--- src/rtl/noc_pkt_pkg.sv ---
// Shared definitions for the 2-flit NoC packet format: width helpers,
// flit control bit positions and the translator FSM state encoding.
package noc_pkt_pkg;

    typedef enum logic [1:0] {
        IDLE = 2'd0,
        HEAD = 2'd1,
        TAIL = 2'd2
    } pkt_state_t;

    function automatic int flit_width(input int width_pkt);
        return width_pkt / 2;
    endfunction

    function automatic int data_idl_width(input int width_pkt, input int vc_w, input int addr_w);
        return width_pkt - 6 - 2 * vc_w - addr_w;
    endfunction

    function automatic int head_data_width(input int width_pkt, input int vc_w, input int addr_w);
        return flit_width(width_pkt) - 3 - vc_w - addr_w;
    endfunction

    function automatic int tail_data_width(input int width_pkt, input int vc_w);
        return flit_width(width_pkt) - 3 - vc_w;
    endfunction

    // Control bits occupy the three MSBs of every flit.
    function automatic int flit_valid_bit(input int width_flit);
        return width_flit - 1;
    endfunction

    function automatic int flit_head_bit(input int width_flit);
        return width_flit - 2;
    endfunction

    function automatic int flit_tail_bit(input int width_flit);
        return width_flit - 3;
    endfunction

endpackage

--- src/rtl/pkt_flit_builder.sv ---
// Combinational formation of the head and tail flits of a 2-flit packet
// from one payload word, its destination router address and VC id.
module pkt_flit_builder
    import noc_pkt_pkg::*;
#(
    parameter int WIDTH_PKT        = 36,
    parameter int WIDTH_DATA       = 12,
    parameter int VC_ADDRESS_WIDTH = 1,
    parameter int ADDRESS_WIDTH    = 4
) (
    input  logic [WIDTH_DATA-1:0]       data,
    input  logic [ADDRESS_WIDTH-1:0]    dest,
    input  logic [VC_ADDRESS_WIDTH-1:0] vc,
    output logic [WIDTH_PKT/2-1:0]      head_flit,
    output logic [WIDTH_PKT/2-1:0]      tail_flit
);

    localparam int WIDTH_FLIT     = flit_width(WIDTH_PKT);
    localparam int WIDTH_DATA_IDL = data_idl_width(WIDTH_PKT, VC_ADDRESS_WIDTH, ADDRESS_WIDTH);
    localparam int HEAD_DATA_W    = head_data_width(WIDTH_PKT, VC_ADDRESS_WIDTH, ADDRESS_WIDTH);
    localparam int TAIL_DATA_W    = tail_data_width(WIDTH_PKT, VC_ADDRESS_WIDTH);
    localparam int EXTRA_BITS     = WIDTH_DATA_IDL - WIDTH_DATA;
    localparam int FLIT_VALID     = flit_valid_bit(WIDTH_FLIT);
    localparam int FLIT_HEAD      = flit_head_bit(WIDTH_FLIT);
    localparam int FLIT_TAIL      = flit_tail_bit(WIDTH_FLIT);

    logic [WIDTH_DATA_IDL-1:0] full;

    // Payload is MSB-aligned in the idealised data field; padding sits at the bottom.
    generate
        if (EXTRA_BITS > 0) begin : g_pad
            assign full = {data, {EXTRA_BITS{1'b0}}};
        end else begin : g_nopad
            assign full = data;
        end
    endgenerate

    always_comb begin
        head_flit = {3'b000, vc, dest, full[WIDTH_DATA_IDL-1 -: HEAD_DATA_W]};
        head_flit[FLIT_VALID] = 1'b1;
        head_flit[FLIT_HEAD]  = 1'b1;

        tail_flit = {3'b000, vc, full[TAIL_DATA_W-1:0]};
        tail_flit[FLIT_VALID] = 1'b1;
        tail_flit[FLIT_TAIL]  = 1'b1;
    end

endmodule

--- src/rtl/packetizer_2_serial.sv ---
// Transmit-side translator: wraps one payload word into a head+tail flit
// pair and issues it through a registered ready/valid flit port.
module packetizer_2_serial
    import noc_pkt_pkg::*;
#(
    parameter int WIDTH_PKT        = 36,
    parameter int WIDTH_DATA       = 12,
    parameter int VC_ADDRESS_WIDTH = 1,
    parameter int ADDRESS_WIDTH    = 4
) (
    input  logic                        clk,
    input  logic                        rst_n,
    input  logic [WIDTH_DATA-1:0]       data_in,
    input  logic [ADDRESS_WIDTH-1:0]    dest_in,
    input  logic [VC_ADDRESS_WIDTH-1:0] vc_in,
    input  logic                        valid_in,
    output logic                        ready_out,
    output logic [WIDTH_PKT/2-1:0]      flit_out,
    output logic                        flit_valid_out,
    input  logic                        flit_ready_in,
    output logic [15:0]                 pkt_count
);

    localparam int WIDTH_FLIT = flit_width(WIDTH_PKT);

    pkt_state_t            state_reg, state_next;
    logic [WIDTH_FLIT-1:0] flit_reg, flit_next;
    logic                  flit_valid_reg, flit_valid_next;
    logic [WIDTH_FLIT-1:0] tail_hold_reg, tail_hold_next;
    logic [15:0]           pkt_count_reg, pkt_count_next;

    logic [WIDTH_FLIT-1:0] head_flit;
    logic [WIDTH_FLIT-1:0] tail_flit;
    logic                  accept;

    pkt_flit_builder #(
        .WIDTH_PKT        (WIDTH_PKT),
        .WIDTH_DATA       (WIDTH_DATA),
        .VC_ADDRESS_WIDTH (VC_ADDRESS_WIDTH),
        .ADDRESS_WIDTH    (ADDRESS_WIDTH)
    ) u_builder (
        .data      (data_in),
        .dest      (dest_in),
        .vc        (vc_in),
        .head_flit (head_flit),
        .tail_flit (tail_flit)
    );

    // Accepting while the tail drains lets packets go back-to-back at 2 cycles each.
    assign ready_out = (state_reg == IDLE) | ((state_reg == TAIL) & flit_ready_in);
    assign accept    = valid_in & ready_out;

    always_comb begin
        state_next      = state_reg;
        flit_next       = flit_reg;
        flit_valid_next = flit_valid_reg;
        tail_hold_next  = tail_hold_reg;
        pkt_count_next  = pkt_count_reg;
        case (state_reg)
            IDLE: begin
                if (accept) begin
                    flit_next       = head_flit;
                    tail_hold_next  = tail_flit;
                    flit_valid_next = 1'b1;
                    state_next      = HEAD;
                end else begin
                    flit_valid_next = 1'b0;
                end
            end
            HEAD: begin
                if (flit_ready_in) begin
                    flit_next  = tail_hold_reg;
                    state_next = TAIL;
                end
            end
            TAIL: begin
                if (flit_ready_in) begin
                    pkt_count_next = pkt_count_reg + 16'd1;
                    if (accept) begin
                        flit_next      = head_flit;
                        tail_hold_next = tail_flit;
                        state_next     = HEAD;
                    end else begin
                        flit_valid_next = 1'b0;
                        state_next      = IDLE;
                    end
                end
            end
            default: begin
                flit_valid_next = 1'b0;
                state_next      = IDLE;
            end
        endcase
    end

    always_ff @(posedge clk or negedge rst_n) begin
        if (!rst_n) begin
            state_reg      <= IDLE;
            flit_reg       <= '0;
            flit_valid_reg <= 1'b0;
            tail_hold_reg  <= '0;
            pkt_count_reg  <= '0;
        end else begin
            state_reg      <= state_next;
            flit_reg       <= flit_next;
            flit_valid_reg <= flit_valid_next;
            tail_hold_reg  <= tail_hold_next;
            pkt_count_reg  <= pkt_count_next;
        end
    end

    assign flit_out       = flit_reg;
    assign flit_valid_out = flit_valid_reg;
    assign pkt_count      = pkt_count_reg;

endmodule

--- config.mk ---
export PLATFORM = ihp-sg13g2
export DESIGN_NAME = packetizer_2_serial
export DESIGN_NICKNAME = d
export VERILOG_FILES = /design/src/rtl/noc_pkt_pkg.sv /design/src/rtl/pkt_flit_builder.sv /design/src/rtl/packetizer_2_serial.sv
export SDC_FILE = /design/constraint.sdc
export NUM_CORES = 1
export LEC_CHECK = 0
export ABC_AREA = 0
export BUFFER_PORTS_ARGS = -buffer_cell sg13g2_buf_2
export CAP_MARGIN = 20
export CORE_MARGIN = 22
export CORE_UTILIZATION = 30
export DETAILED_ROUTE_END_ITERATION = 8
export GPL_TIMING_DRIVEN = 0
export HOLD_SLACK_MARGIN = 0.05
export PLACE_DENSITY = 0.62
export SKIP_CTS_REPAIR_TIMING = 1
export SLEW_MARGIN = 20
export SYNTH_ARGS = -nofsm -noshare
export SYNTH_HDL_FRONTEND = slang
export SYNTH_SLANG_ARGS = --single-unit
--- constraint.sdc ---
create_clock -name clk -period 1.2 [get_ports clk]
set_input_delay 0.24 -clock clk [delete_from_list [all_inputs] [get_ports clk]]
set_output_delay 0.24 -clock clk [all_outputs]
set_load 0.02 [all_outputs]
Word-level counts from Yosys, hierarchy flattened
Index checks and enable logic that the tools add are counted.

Add/sub/neg operators: 1. Multiply operators: 0. Divide/modulo/power cells: 0. Magnitude comparators: 0. Equality and inequality tests: 6. Shift operators: 0. Multiplexer cells: 16. Bitwise logic cells: 4. Reduce and logical (&&, ||, !) cells: 8.

Operators with widths (number): two-way mux 18 bit (5); one-hot mux 18 bit (3 select lines) (1); one-hot mux 18 bit (2 select lines) (1); adder 16 x 1 -> 16 bit, second input constant (1); AND reduction 3 bit (3); inequality test 2 bit, second input constant (4); two-way mux 2 bit (3); one-hot mux 2 bit (3 select lines) (1); two-way mux 1 bit (4); AND reduction 2 bit (2); one-hot mux 1 bit (3 select lines) (1); nonzero test 3 bit (1); bitwise AND 1 bit (2); == test 2 x 1 -> 1 bit, second input constant (1); == test 2 bit, second input constant (1); logical NOT 2 bit (1); nonzero test 2 bit (1); NOT 1 bit (1); OR 1 bit (1).

Register bits after elaboration: 55. Bits in latches: 0. Bits in writable memories: 0. ROM bits: 0. Bits of input ports: 21. Output and inout bits: 36. Word-level logic and storage cells: 40. Memories: 0.

Longest topological paths before layout
Gate-level depths: netlist of run 1.

Word-level depth: 7. Gate-level depth with buffers: 6. Depth with buffers taken out: 4.

By module
From an unflattened synthesis of run 1, not the netlist that was laid out.

Cells, all modules: 209. Area total of the unflattened synthesis: 4604.9 µm².

Modules (own cells, without submodules): packetizer_2_serial (times used 1, cells an instance 171, area each 4329.2 µm², seq. area each 2694.4 µm²); pkt_flit_builder (times used 1, cells an instance 38, area each 275.8 µm², seq. area each 0.0 µm²).

Worst setup path before layout of run 1
OpenSTA, ideal clock, no wires.

Kind: in2reg. Start point: input flit_ready_in. End point: register pkt_count_reg[14], in the netlist pkt_count[14]. Setup time: 0.125 ns. Data arrival time: 0.938 ns. Required time: 1.075 ns. Path slack: 0.137 ns. Cell stages on the path: 5. Path buffers: 1. Cell sequence: nand3b_1 nor4_2 buf_8 nand4_1 xnor2_1.

Longest elaborated chain between the ends: 1.

RTL lines: start, declared (RTL line packetizer_2_serial.sv:20) `input logic flit_ready_in,`; AND reduction 2 bit (no line); end signal, assigned (RTL line packetizer_2_serial.sv:108) `pkt_count_reg <= pkt_count_next;`; end, declared (RTL line packetizer_2_serial.sv:30) `logic [15:0] pkt_count_reg, pkt_count_next;`.

No other way between the ends. A chain may end at the register's enable or synchronous reset.

Worst setup path after layout of run 1
Start point: register state_reg[0]. End point: register pkt_count_reg[14], in the netlist pkt_count[14].

Longest elaborated chain between the ends: 2.

RTL lines: start, declared (RTL line packetizer_2_serial.sv:26) `pkt_state_t state_reg, state_next;`; start signal, assigned (RTL line packetizer_2_serial.sv:104) `state_reg <= state_next;`; == test 2 bit (RTL line packetizer_2_serial.sv:59) `case (state_reg)`; AND reduction 2 bit (no line).

No other way between the ends.

==> out/results.ini, run 1 <==
[worst_setup_path]
slowest_stage=dfrbpq_2
reg2reg_depth=7
cp_max_fo=8
end_kind=register
cp-start-kind=register
worstSetupStartpoint=state_reg[0]$_DFFE_PN0P_
reg2reg_to=pkt_count[14]$_DFFE_PN0P_
rrSetupSlack_ns=0.07
r2r-start=state_reg[0]$_DFFE_PN0P_
cp_data_required_time_ns=1.31
critical_path.max_stage_delay_ns=0.20
crit_top_cell=buf_8
crit_chain=nand3b_1 > buf_4 > nor4_2 > buf_8 > buf_8 > nand4_1 > xnor2_1
critical_path_class=reg -> reg
critical_path.endpoint=pkt_count[14]$_DFFE_PN0P_
arrival_ns=1.24

[sta]
hold_viol_final=0
report.final.slew_viol_count=0
min_period_ns=1.13
setup_violations=0
worstMarginPinSlew_ns=0.236
min_period_over_period_pct=94.0
timing.slew.headroom_pct=90.6
finalClockSkew_ns=0.00388
drv_fanout=0
fmax_ghz=0.887

[die]
num_rows=27
tap_cells=0
initial_utilization_pct=30.7
die_w_um=148
die_area_um2=21900
die_h_um=148
boundaryPins=57
core-area_um2=10600

[flow_run]
drv_cap=0

[clock_network]
cts-root-buf=buf_4
cts_buffer_depth=2
clkTransAtPathRegs_ns=0.04
cts_tree=done
cts_buffers=9
ctsHtreeMaxLevel=3
clock_sinks=41
clk_latency_ns=0.23

[synth]
ys_ff_latch=41
yosys_warnings=1
syn_inst=165
ys_seq_area_share_pct=61.9
yosys.area_share.simple_pct=13.8
synth_comb_area_leader=simple AND/OR/NAND/NOR gates
synthXorXnorAreaFrac_pct=7.16
avgSynthCellArea_um2=19.7
syn_nets=186
ys_types=24
synth_compound_area_share_pct=6.26
syn-cell-area_um2=3240
synth.area.mux_share_pct=5.59
yosys.area.top_type_share_pct=61.9
yosys.area.top_type=dfrbpq_1
synth_area_leaders=dfrbpq_1, xnor2_1, mux2_1

[global_route]
grt_usage_pct=4.15
grt_pass1_vias=1444
overflow=0
antenna_found_initial=0
grt_max_degree=9
grt_pass1_wl_mm=9.67

[power]
power_density_nw_per_um2=1030
total_power_w=0.00422
leakage_nw=425
vdd_drop_max_mv=8.31

[hold_path]
min_from=data_in[2]
worst_hold_path_type=in -> reg

[routing]
route.detailed.drc=0
vias=1313
wl_per_cell_um=25.4
dr.pass1.iters=4
wl_metal3_mm=2.84
via_per_inst=5.15
wl_metal4_um=10
drt_iter0_markers=76
wl_mm=6.47
postRouteAntennaNets=0
wl_metal2_mm=3.62

[layout]
instances_no_fill=255
regArea_um2=2010
diodes=0
largest_reg_flops=18
area_delta_synth_final_pct=25.9
fillers=681
drive_gt1_share_pct=29.4
multiInputGateArea_um2=1060
layout.nets=271

[place]
io_buffers=56
gp_congestion=0.498
post-place-cells=232
dp.final_hpwl_mm=4.96

[outcome]
status=finished, final reports clean

==> cells in the final DEF, fill, tap and decap left out, types with 2 or more instances in the layout <==
| cell type | n |
|---|---|
| buf_8 | 2 |
| nand3b_1 | 2 |
| nor2b_1 | 3 |
| o21ai_1 | 17 |
| inv_1 | 26 |
| dfrbpq_2 | 2 |
| buf_1 | 18 |
| xnor2_1 | 15 |
| and3_1 | 2 |
| a21oi_1 | 3 |
| buf_4 | 10 |
| dfrbpq_1 | 39 |
| nand3_1 | 7 |
| a22oi_1 | 2 |
| nor2_1 | 6 |
| buf_2 | 60 |
| nand4_1 | 4 |
| nand2_1 | 20 |
| mux2_1 | 10 |
==> per-stage QoR <==
stage	cell area [um^2]	hold slack, ns	worst slack [ns]	util (%)	setup TNS [ns]
after detailed placement	3830	0.272	-0.314	36.2	-3.35
after global placement	3750	0.269	-0.110	35.5	-1.07
after global routing	4080	0.150	-0.00862	38.6	-0.00862
final	4080	0.181	0.0721	38.6	0
after CTS	4000	0.172	-0.245	37.8	-2.44
after floorplan	3240	0.271	0.137	-	0
==> kinds of logic after synthesis <==
kind of cell,Yosys count
multiplexers,10
XOR/XNOR,16
AO/OA/AOI/OAI,22
flip-flops,41
buffers and inverters,26
AND/OR/NAND/NOR,50
==> critical path: cells and delay by family (launching register included) <==
kind          cells  cell delay (ns)
simple gates      3             0.38
xor+xnor          1             0.12
flops             1             0.20
buf+inv           3             0.31
==> cell type report <==
class,instances,share of cell area [%]
Inverter,19,2.53
Timing Repair Buffer,75,16.5
Clock buffer,9,3.20
Buffer,6,1.55
Sequential cell,41,49.3
Clock inverter,7,0.933
Multi-Input combinational cell,98,26.0
==> synthesized netlist by cell type, drive strengths merged <==
master,count
nor3,1
nand2,20
inv,19
dfrbpq,41
xor2,1
a22oi,2
nand4,4
nand2b,1
a21oi,3
nor2,6
mux2,10
and2,1
xnor2,15
buf,7
and3,2
o21ai,17
nor2b,3
nand3,7
nand3b,2
or2,1
nor4,1
and4,1
==> layer usage <==
layer   part of all wire, %  global-route usage, %  up-vias
Metal4                 0.15                      0        0
Metal1                    -                      -      746
Metal5                    0                      0        -
Metal2                   56                   10.3      561
Metal3                   44                   6.74        6
==> power by group <==
group	internal (W)	switching (W)
sequential	0.00239	0.000150
combinational	0.000479	0.000573
clock	0.000293	0.000328
==> worst min path at each step <==
stage	to	slack, ns	cells past startpoint
floorplan	tail_hold_reg[15]$_DFFE_PN0P_	0.27	2
global placement	pkt_count[15]$_DFFE_PN0P_	0.27	1
detailed placement	pkt_count[15]$_DFFE_PN0P_	0.27	1
CTS	flit_out[10]$_DFFE_PN0P_	0.17	3
global route	flit_out[10]$_DFFE_PN0P_	0.15	3
finish	flit_out[0]$_DFFE_PN0P_	0.18	3
Note: power is estimated with default switching activity, not from simulation.
==> inputs of run 2 (changes only) <==
==> constraint.sdc (replaced) <==
create_clock -name clk -period 1.2 [get_ports clk]
set_input_delay 0.12 -clock clk [delete_from_list [all_inputs] [get_ports clk]]
set_output_delay 0.12 -clock clk [all_outputs]
set_load 0.02 [all_outputs]
==> run 2 against run 1 <==
- total power up 0.46%
- sequential power about the same
- via count up 1.8%
- non-clock buffer count up 9
- combinational power about the same
- clock skew about the same
- clock power about the same
- largest power group unchanged
- sequential cell count unchanged
- largest cell class unchanged
- highest routed layer unchanged
- utilization up 1.4 points
- count of clock-buffer cells in the layout unchanged
==> out/results.ini, run 2 (synthesized netlist as in run 1, its figures left out) <==
[outcome]
status=finished, final reports clean

[layout]
mostFrequentLayoutCells=buf_2, dfrbpq_1, inv_1, nand2_1, buf_1
diodes=0
fillers=667
final_common_cell=buf_2
multiInputGateArea_um2=1060
regArea_um2=2010
design_area_um2=4230
finalCoreUtilization_pct=40.0
layout.nets=280
area_delta_synth_final_pct=30.4
drive_gt1_share_pct=28.4
largest_reg_flops=18

[die]
boundaryPins=57
tap_cells=0
initial_utilization_pct=30.7
die_h_um=148
die_w_um=148
num_rows=27
core-area_um2=10600
die_area_um2=21900

[routing]
vias=1336
wl_metal3_mm=2.83
wl_metal2_mm=3.69
route.detailed.drc=0
dr.pass1.iters=4
wl_metal4_um=13
postRouteAntennaNets=0
wl_per_cell_um=24.7
drt_iter0_markers=83
wl_mm=6.53
via_per_inst=5.06

[worst_setup_path]
slowest_stage=dfrbpq_2
crit_top_cell=buf_8
end_kind=register
cp-start-kind=register
critical_path_class=reg -> reg
crit_chain=nand3b_1 > buf_4 > nor4_2 > buf_8 > buf_8 > nand4_1 > xnor2_1
cp_data_required_time_ns=1.31
critical_path.max_stage_delay_ns=0.20
cp_max_fo=8
arrival_ns=1.24

[sta]
finalClockSkew_ns=0.00397
setup_violations=0
hold_viol_final=0
drv_fanout=0
hold_slack_ns=0.0682
setup_ws_ns=0.0740
worstMarginPinSlew_ns=0.235
fmax_ghz=0.888
report.final.slew_viol_count=0
min_period_over_period_pct=93.8
min_period_ns=1.13
fin_tns_setup_ns=0
timing.slew.headroom_pct=90.6

[place]
dp.final_hpwl_mm=4.96
pre_cts_ws_ns=-0.231
gp_congestion=0.498
placed_area_um2=3830
io_buffers=56

[clock_network]
cts_tree=done
clock_sinks=41
cts_buffer_depth=2
cts_buffers=9
clkTransAtPathRegs_ns=0.04
ctsHtreeMaxLevel=3
clk_latency_ns=0.23
cts-root-buf=buf_4

[flow_run]
drv_cap=0

[hold_path]
worst_hold_path_type=in -> reg

[power]
power_density_nw_per_um2=1000
vdd_drop_max_mv=6.06
leakage_nw=420

[global_route]
overflow=0
grt_pass1_vias=1444
grt_pass1_wl_mm=9.67
antenna_found_initial=0
grt_usage_pct=4.15
grt_max_degree=9

run 2: layout make-up:
class,count,area share (%)
multi-input cells,98,25.1
repair buffers,84,19.4
plain buffers,6,1.50
flip-flops and latches,41,47.6
inverters,19,2.44
clock inverters,7,0.901
clock buffers,9,3.09
run 2: power by group:
| part | internal (W) | switching, W | total (W) |
|---|---|---|---|
| clock | 0.000293 | 0.000329 | 0.000622 |
| combinational | 0.000495 | 0.000577 | 0.00107 |
| sequential | 0.00239 | 0.000150 | 0.00254 |
run 2: worst paths after layout:
kind,start,endpoint,slack [ns],cells after the start
max,state_reg[0]$_DFFE_PN0P_,pkt_count[14]$_DFFE_PN0P_,0.07,7
max in group asynchronous,rst_n,pkt_count[8]$_DFFE_PN0P_,0.57,3
min,data_in[9],flit_out[7]$_DFFE_PN0P_,0.07,3
min reg2reg,pkt_count[15]$_DFFE_PN0P_,pkt_count[15]$_DFFE_PN0P_,0.27,1
min in group asynchronous,rst_n,state_reg[1]$_DFFE_PN0P_,0.23,2
max reg2reg,state_reg[0]$_DFFE_PN0P_,pkt_count[14]$_DFFE_PN0P_,0.07,7
run 2: critical path: cells and delay by family (launching register included):
| kind | cells | cell delay [ns] |
|---|---|---|
| and+or+nand+nor | 3 | 0.38 |
| buffers and inverters | 3 | 0.31 |
| DFF | 1 | 0.20 |
| xor gates and xnor gates | 1 | 0.12 |
run 2: metal layers:
layer | global-route usage, % | vias up | share of wire [%]
Metal2 | 10.3 | 563 | 57
Metal3 | 6.74 | 8 | 43
Metal4 | 0 | 0 | 0.20
Metal5 | 0 | - | 0
Metal1 | - | 765 | -
run 2: per-stage QoR:
stage	power, W	std cells
floorplan	0.00315	165
global placement	0.00356	221
detailed placement	0.00360	232
CTS	0.00423	248
global route	0.00446	264
finish	0.00424	264
==> inputs of run 3 (changes only) <==
- ABC_AREA: 0 -> 1
- PLACE_DENSITY: 0.62 -> 0.63
- SLEW_MARGIN: 20 -> default
==> run 3 against run 2 <==
- the flow now finishes with violations (negative setup slack)
- fmax fell by 22%
- utilization rose by 1.8 points
- synthesized area fell by 4.5%
- largest cell class unchanged
- first-iteration DRC count fell by 57%
- critical path depth rose by 2
- sequential power barely moved
- sequential cell count did not move
- clock power fell by 1%
- routed wire length fell by 3.0%
==> out/results.ini, run 3 <==
[power]
pwr-share-comb_pct=28.0
vdd_drop_max_mv=8.71
intPower_w=0.00323
swShare_pct=26.7
power_density_nw_per_um2=1060
leakage_nw=381
power_frac_seq_pct=58.0
switching_power_w=0.00117
pwr-share-clk_pct=13.9

[die]
initial_utilization_pct=31.1
die_area_um2=21200
die_w_um=146
core-area_um2=9950
boundaryPins=57
num_rows=26
die_h_um=146
tap_cells=0

[sta]
min_period_over_period_pct=120
timing.slew.headroom_pct=90.9
setup_violations=7
min_period_ns=1.44
setup_ws_ns=-0.242
hold_viol_final=0
hold_slack_ns=0.0583
fin_tns_setup_ns=-1.09
finalClockSkew_ns=0.00389
fmax_ghz=0.694
drv_fanout=0
report.final.slew_viol_count=0
worstMarginPinSlew_ns=0.228
rsz0062_at_grt=yes

[routing]
drt_iter0_markers=36
wl_per_cell_um=22.3
dr.pass1.iters=3
postRouteAntennaNets=0
route.detailed.drc=0
via_per_inst=4.60
wl_mm=6.33
vias=1306

[synth]
ys_seq_area_share_pct=64.8
ys_types=19
synth.most_common_cell=dfrbpq_1
syn_inst=173
ys_ff_latch=41
yosys.area.top_type_share_pct=64.8
synth_common_cells=dfrbpq_1, inv_1, nand2_1
syn_nets=194
yosys.area.top_type=dfrbpq_1
avgSynthCellArea_um2=17.9
syn-cell-area_um2=3100
ys.flop_type=dfrbpq_1
synth_area_leaders=dfrbpq_1, nand2_1, o21ai_1
yosys_warnings=1

[worst_setup_path]
crit_family=simple AND/OR/NAND/NOR gates
crit_chain=inv_4 > nand2_2 > nor2_2 > nand3_1 > nor3_2 > nand3_1 > nor3_2 > nand3_1 > xnor2_1
cp_num_buf_inv=1
crit_top_cell=nand3_1
cp_max_fo=5
critical_path.max_stage_delay_ns=0.19
reg2reg_depth=9
critical_path_class=reg -> reg
r2r-start=state_reg[0]$_DFFE_PN0P_
worstSetupStartpoint=state_reg[0]$_DFFE_PN0P_
critical_path.endpoint=pkt_count[15]$_DFFE_PN0P_
reg2reg_to=pkt_count[15]$_DFFE_PN0P_
crit_cells=9
cp-start-kind=register
end_kind=register
slowest_stage=dfrbpq_2
rrSetupSlack_ns=-0.24
arrival_ns=1.55
cp_data_required_time_ns=1.31

[clock_network]
cts_buffers=9
cts_tree=done
clock_sinks=41
ctsHtreeMaxLevel=3
cts-root-buf=buf_4
cts_buffer_depth=2
clkTransAtPathRegs_ns=0.05
clk_latency_ns=0.23

[global_route]
grt_max_degree=9
overflow=0
grt_pass1_vias=1387
antenna_found_initial=0
grt_pass1_wl_mm=9.09
grt_usage_pct=4.05

[layout]
layout.nets=300
area_delta_synth_final_pct=34.3
final_common_cell=buf_2
diodes=0
largest_reg_flops=18
drive_gt1_share_pct=31.3
finalCoreUtilization_pct=41.8
mostFrequentLayoutCells=buf_2, inv_1, dfrbpq_1, buf_1, nand2_1

[outcome]
status=finished with violations
failed_checks=negative setup slack

[hold_path]
hold_path_depth=3
worst_hold_path_type=in -> reg

[place]
gp_congestion=0.507
io_buffers=56
dp.final_hpwl_mm=4.83

[flow_run]
drv_cap=0

==> run 3: changes by cell type after synthesis, moves of 2 or more <==
cell / before / now
xnor2_1: 15 / 6
nand3_1: 7 / 4
nor2_1: 6 / 11
buf_1: 5 / 3
a21oi_1: 3 / 13
o21ai_1: 17 / 20
nand2_1: 20 / 25
inv_1: 19 / 32
nand4_1: 4 / 0
mux2_1: 10 / 0
xor2_1: 1 / 4
nor3_2: 0 / 2
nand3b_1: 2 / 0
and3_1: 2 / 0
==> run 3: worst min path at each step <==
| stage | from | endpoint | slack [ns] |
|---|---|---|---|
| 6_report | data_in[4] | flit_out[2]$_DFFE_PN0P_ | 0.06 |
| 5_1_grt | dest_in[0] | flit_out[10]$_DFFE_PN0P_ | 0.05 |
| 4_1_cts | data_in[9] | flit_out[7]$_DFFE_PN0P_ | 0.05 |
| 3_5_place_dp | pkt_count[3]$_DFFE_PN0P_ | pkt_count[3]$_DFFE_PN0P_ | 0.28 |
| 3_3_place_gp | pkt_count[15]$_DFFE_PN0P_ | pkt_count[15]$_DFFE_PN0P_ | 0.27 |
| 2_1_floorplan | flit_ready_in | state_reg[1]$_DFFE_PN0P_ | 0.20 |
==> run 3: layer usage <==
metal	track usage [%]	vias to the layer above	wire length (um)
Metal1	-	789	-
Metal2	9.66	517	3440
Metal3	6.86	0	2890
Metal4	0	0	0
Metal5	0	-	0
==> run 3: per-stage QoR <==
step           setup WS, ns  std cells  total power [W]  cell area, um^2
2_1_floorplan        -0.139        173          0.00318             3110
3_3_place_gp         -0.371        229          0.00362             3620
3_5_place_dp         -0.432        238          0.00367             3690
4_1_cts              -0.429        254          0.00429             3860
5_1_grt              -0.364        284          0.00465             4160
6_report             -0.242        284          0.00440             4160
==> run 3: area by class of cell <==
cell class                      count  area, um^2
Inverter                           33         191
Clock inverter                      7        38.1
Buffer                              3        23.6
Clock buffer                        9         131
Timing Repair Buffer               95         846
Sequential cell                    41        2020
Fill cell                         636        5790
Multi-Input combinational cell     96         913
==> run 3: cells by family after synthesis <==
family	synth area share, %
AOI/OAI and AO/OA	10.4
and+or+nand+nor	13.4
DFF	64.8
buffers and inverters	6.67
xor gates and xnor gates	4.68
==> run 3: worst register-to-register path: cells and delay by family, from the launching register on <==
kind / cells / stage delay [ns]
xor+xnor: 1 / 0.12
buf+inv: 1 / 0.03
flops: 1 / 0.19
simple gates: 7 / 0.97
==> run 3: power groups by stage <==
stage / combinational, W / clock (W) / sequential [W]
2_1_floorplan: 0.000429 / 0 / 0.00275
3_3_place_gp: 0.00106 / 0 / 0.00257
3_5_place_dp: 0.00109 / 0 / 0.00258
4_1_cts: 0.00109 / 0.000639 / 0.00256
5_1_grt: 0.00138 / 0.000686 / 0.00259
6_report: 0.00123 / 0.000614 / 0.00256
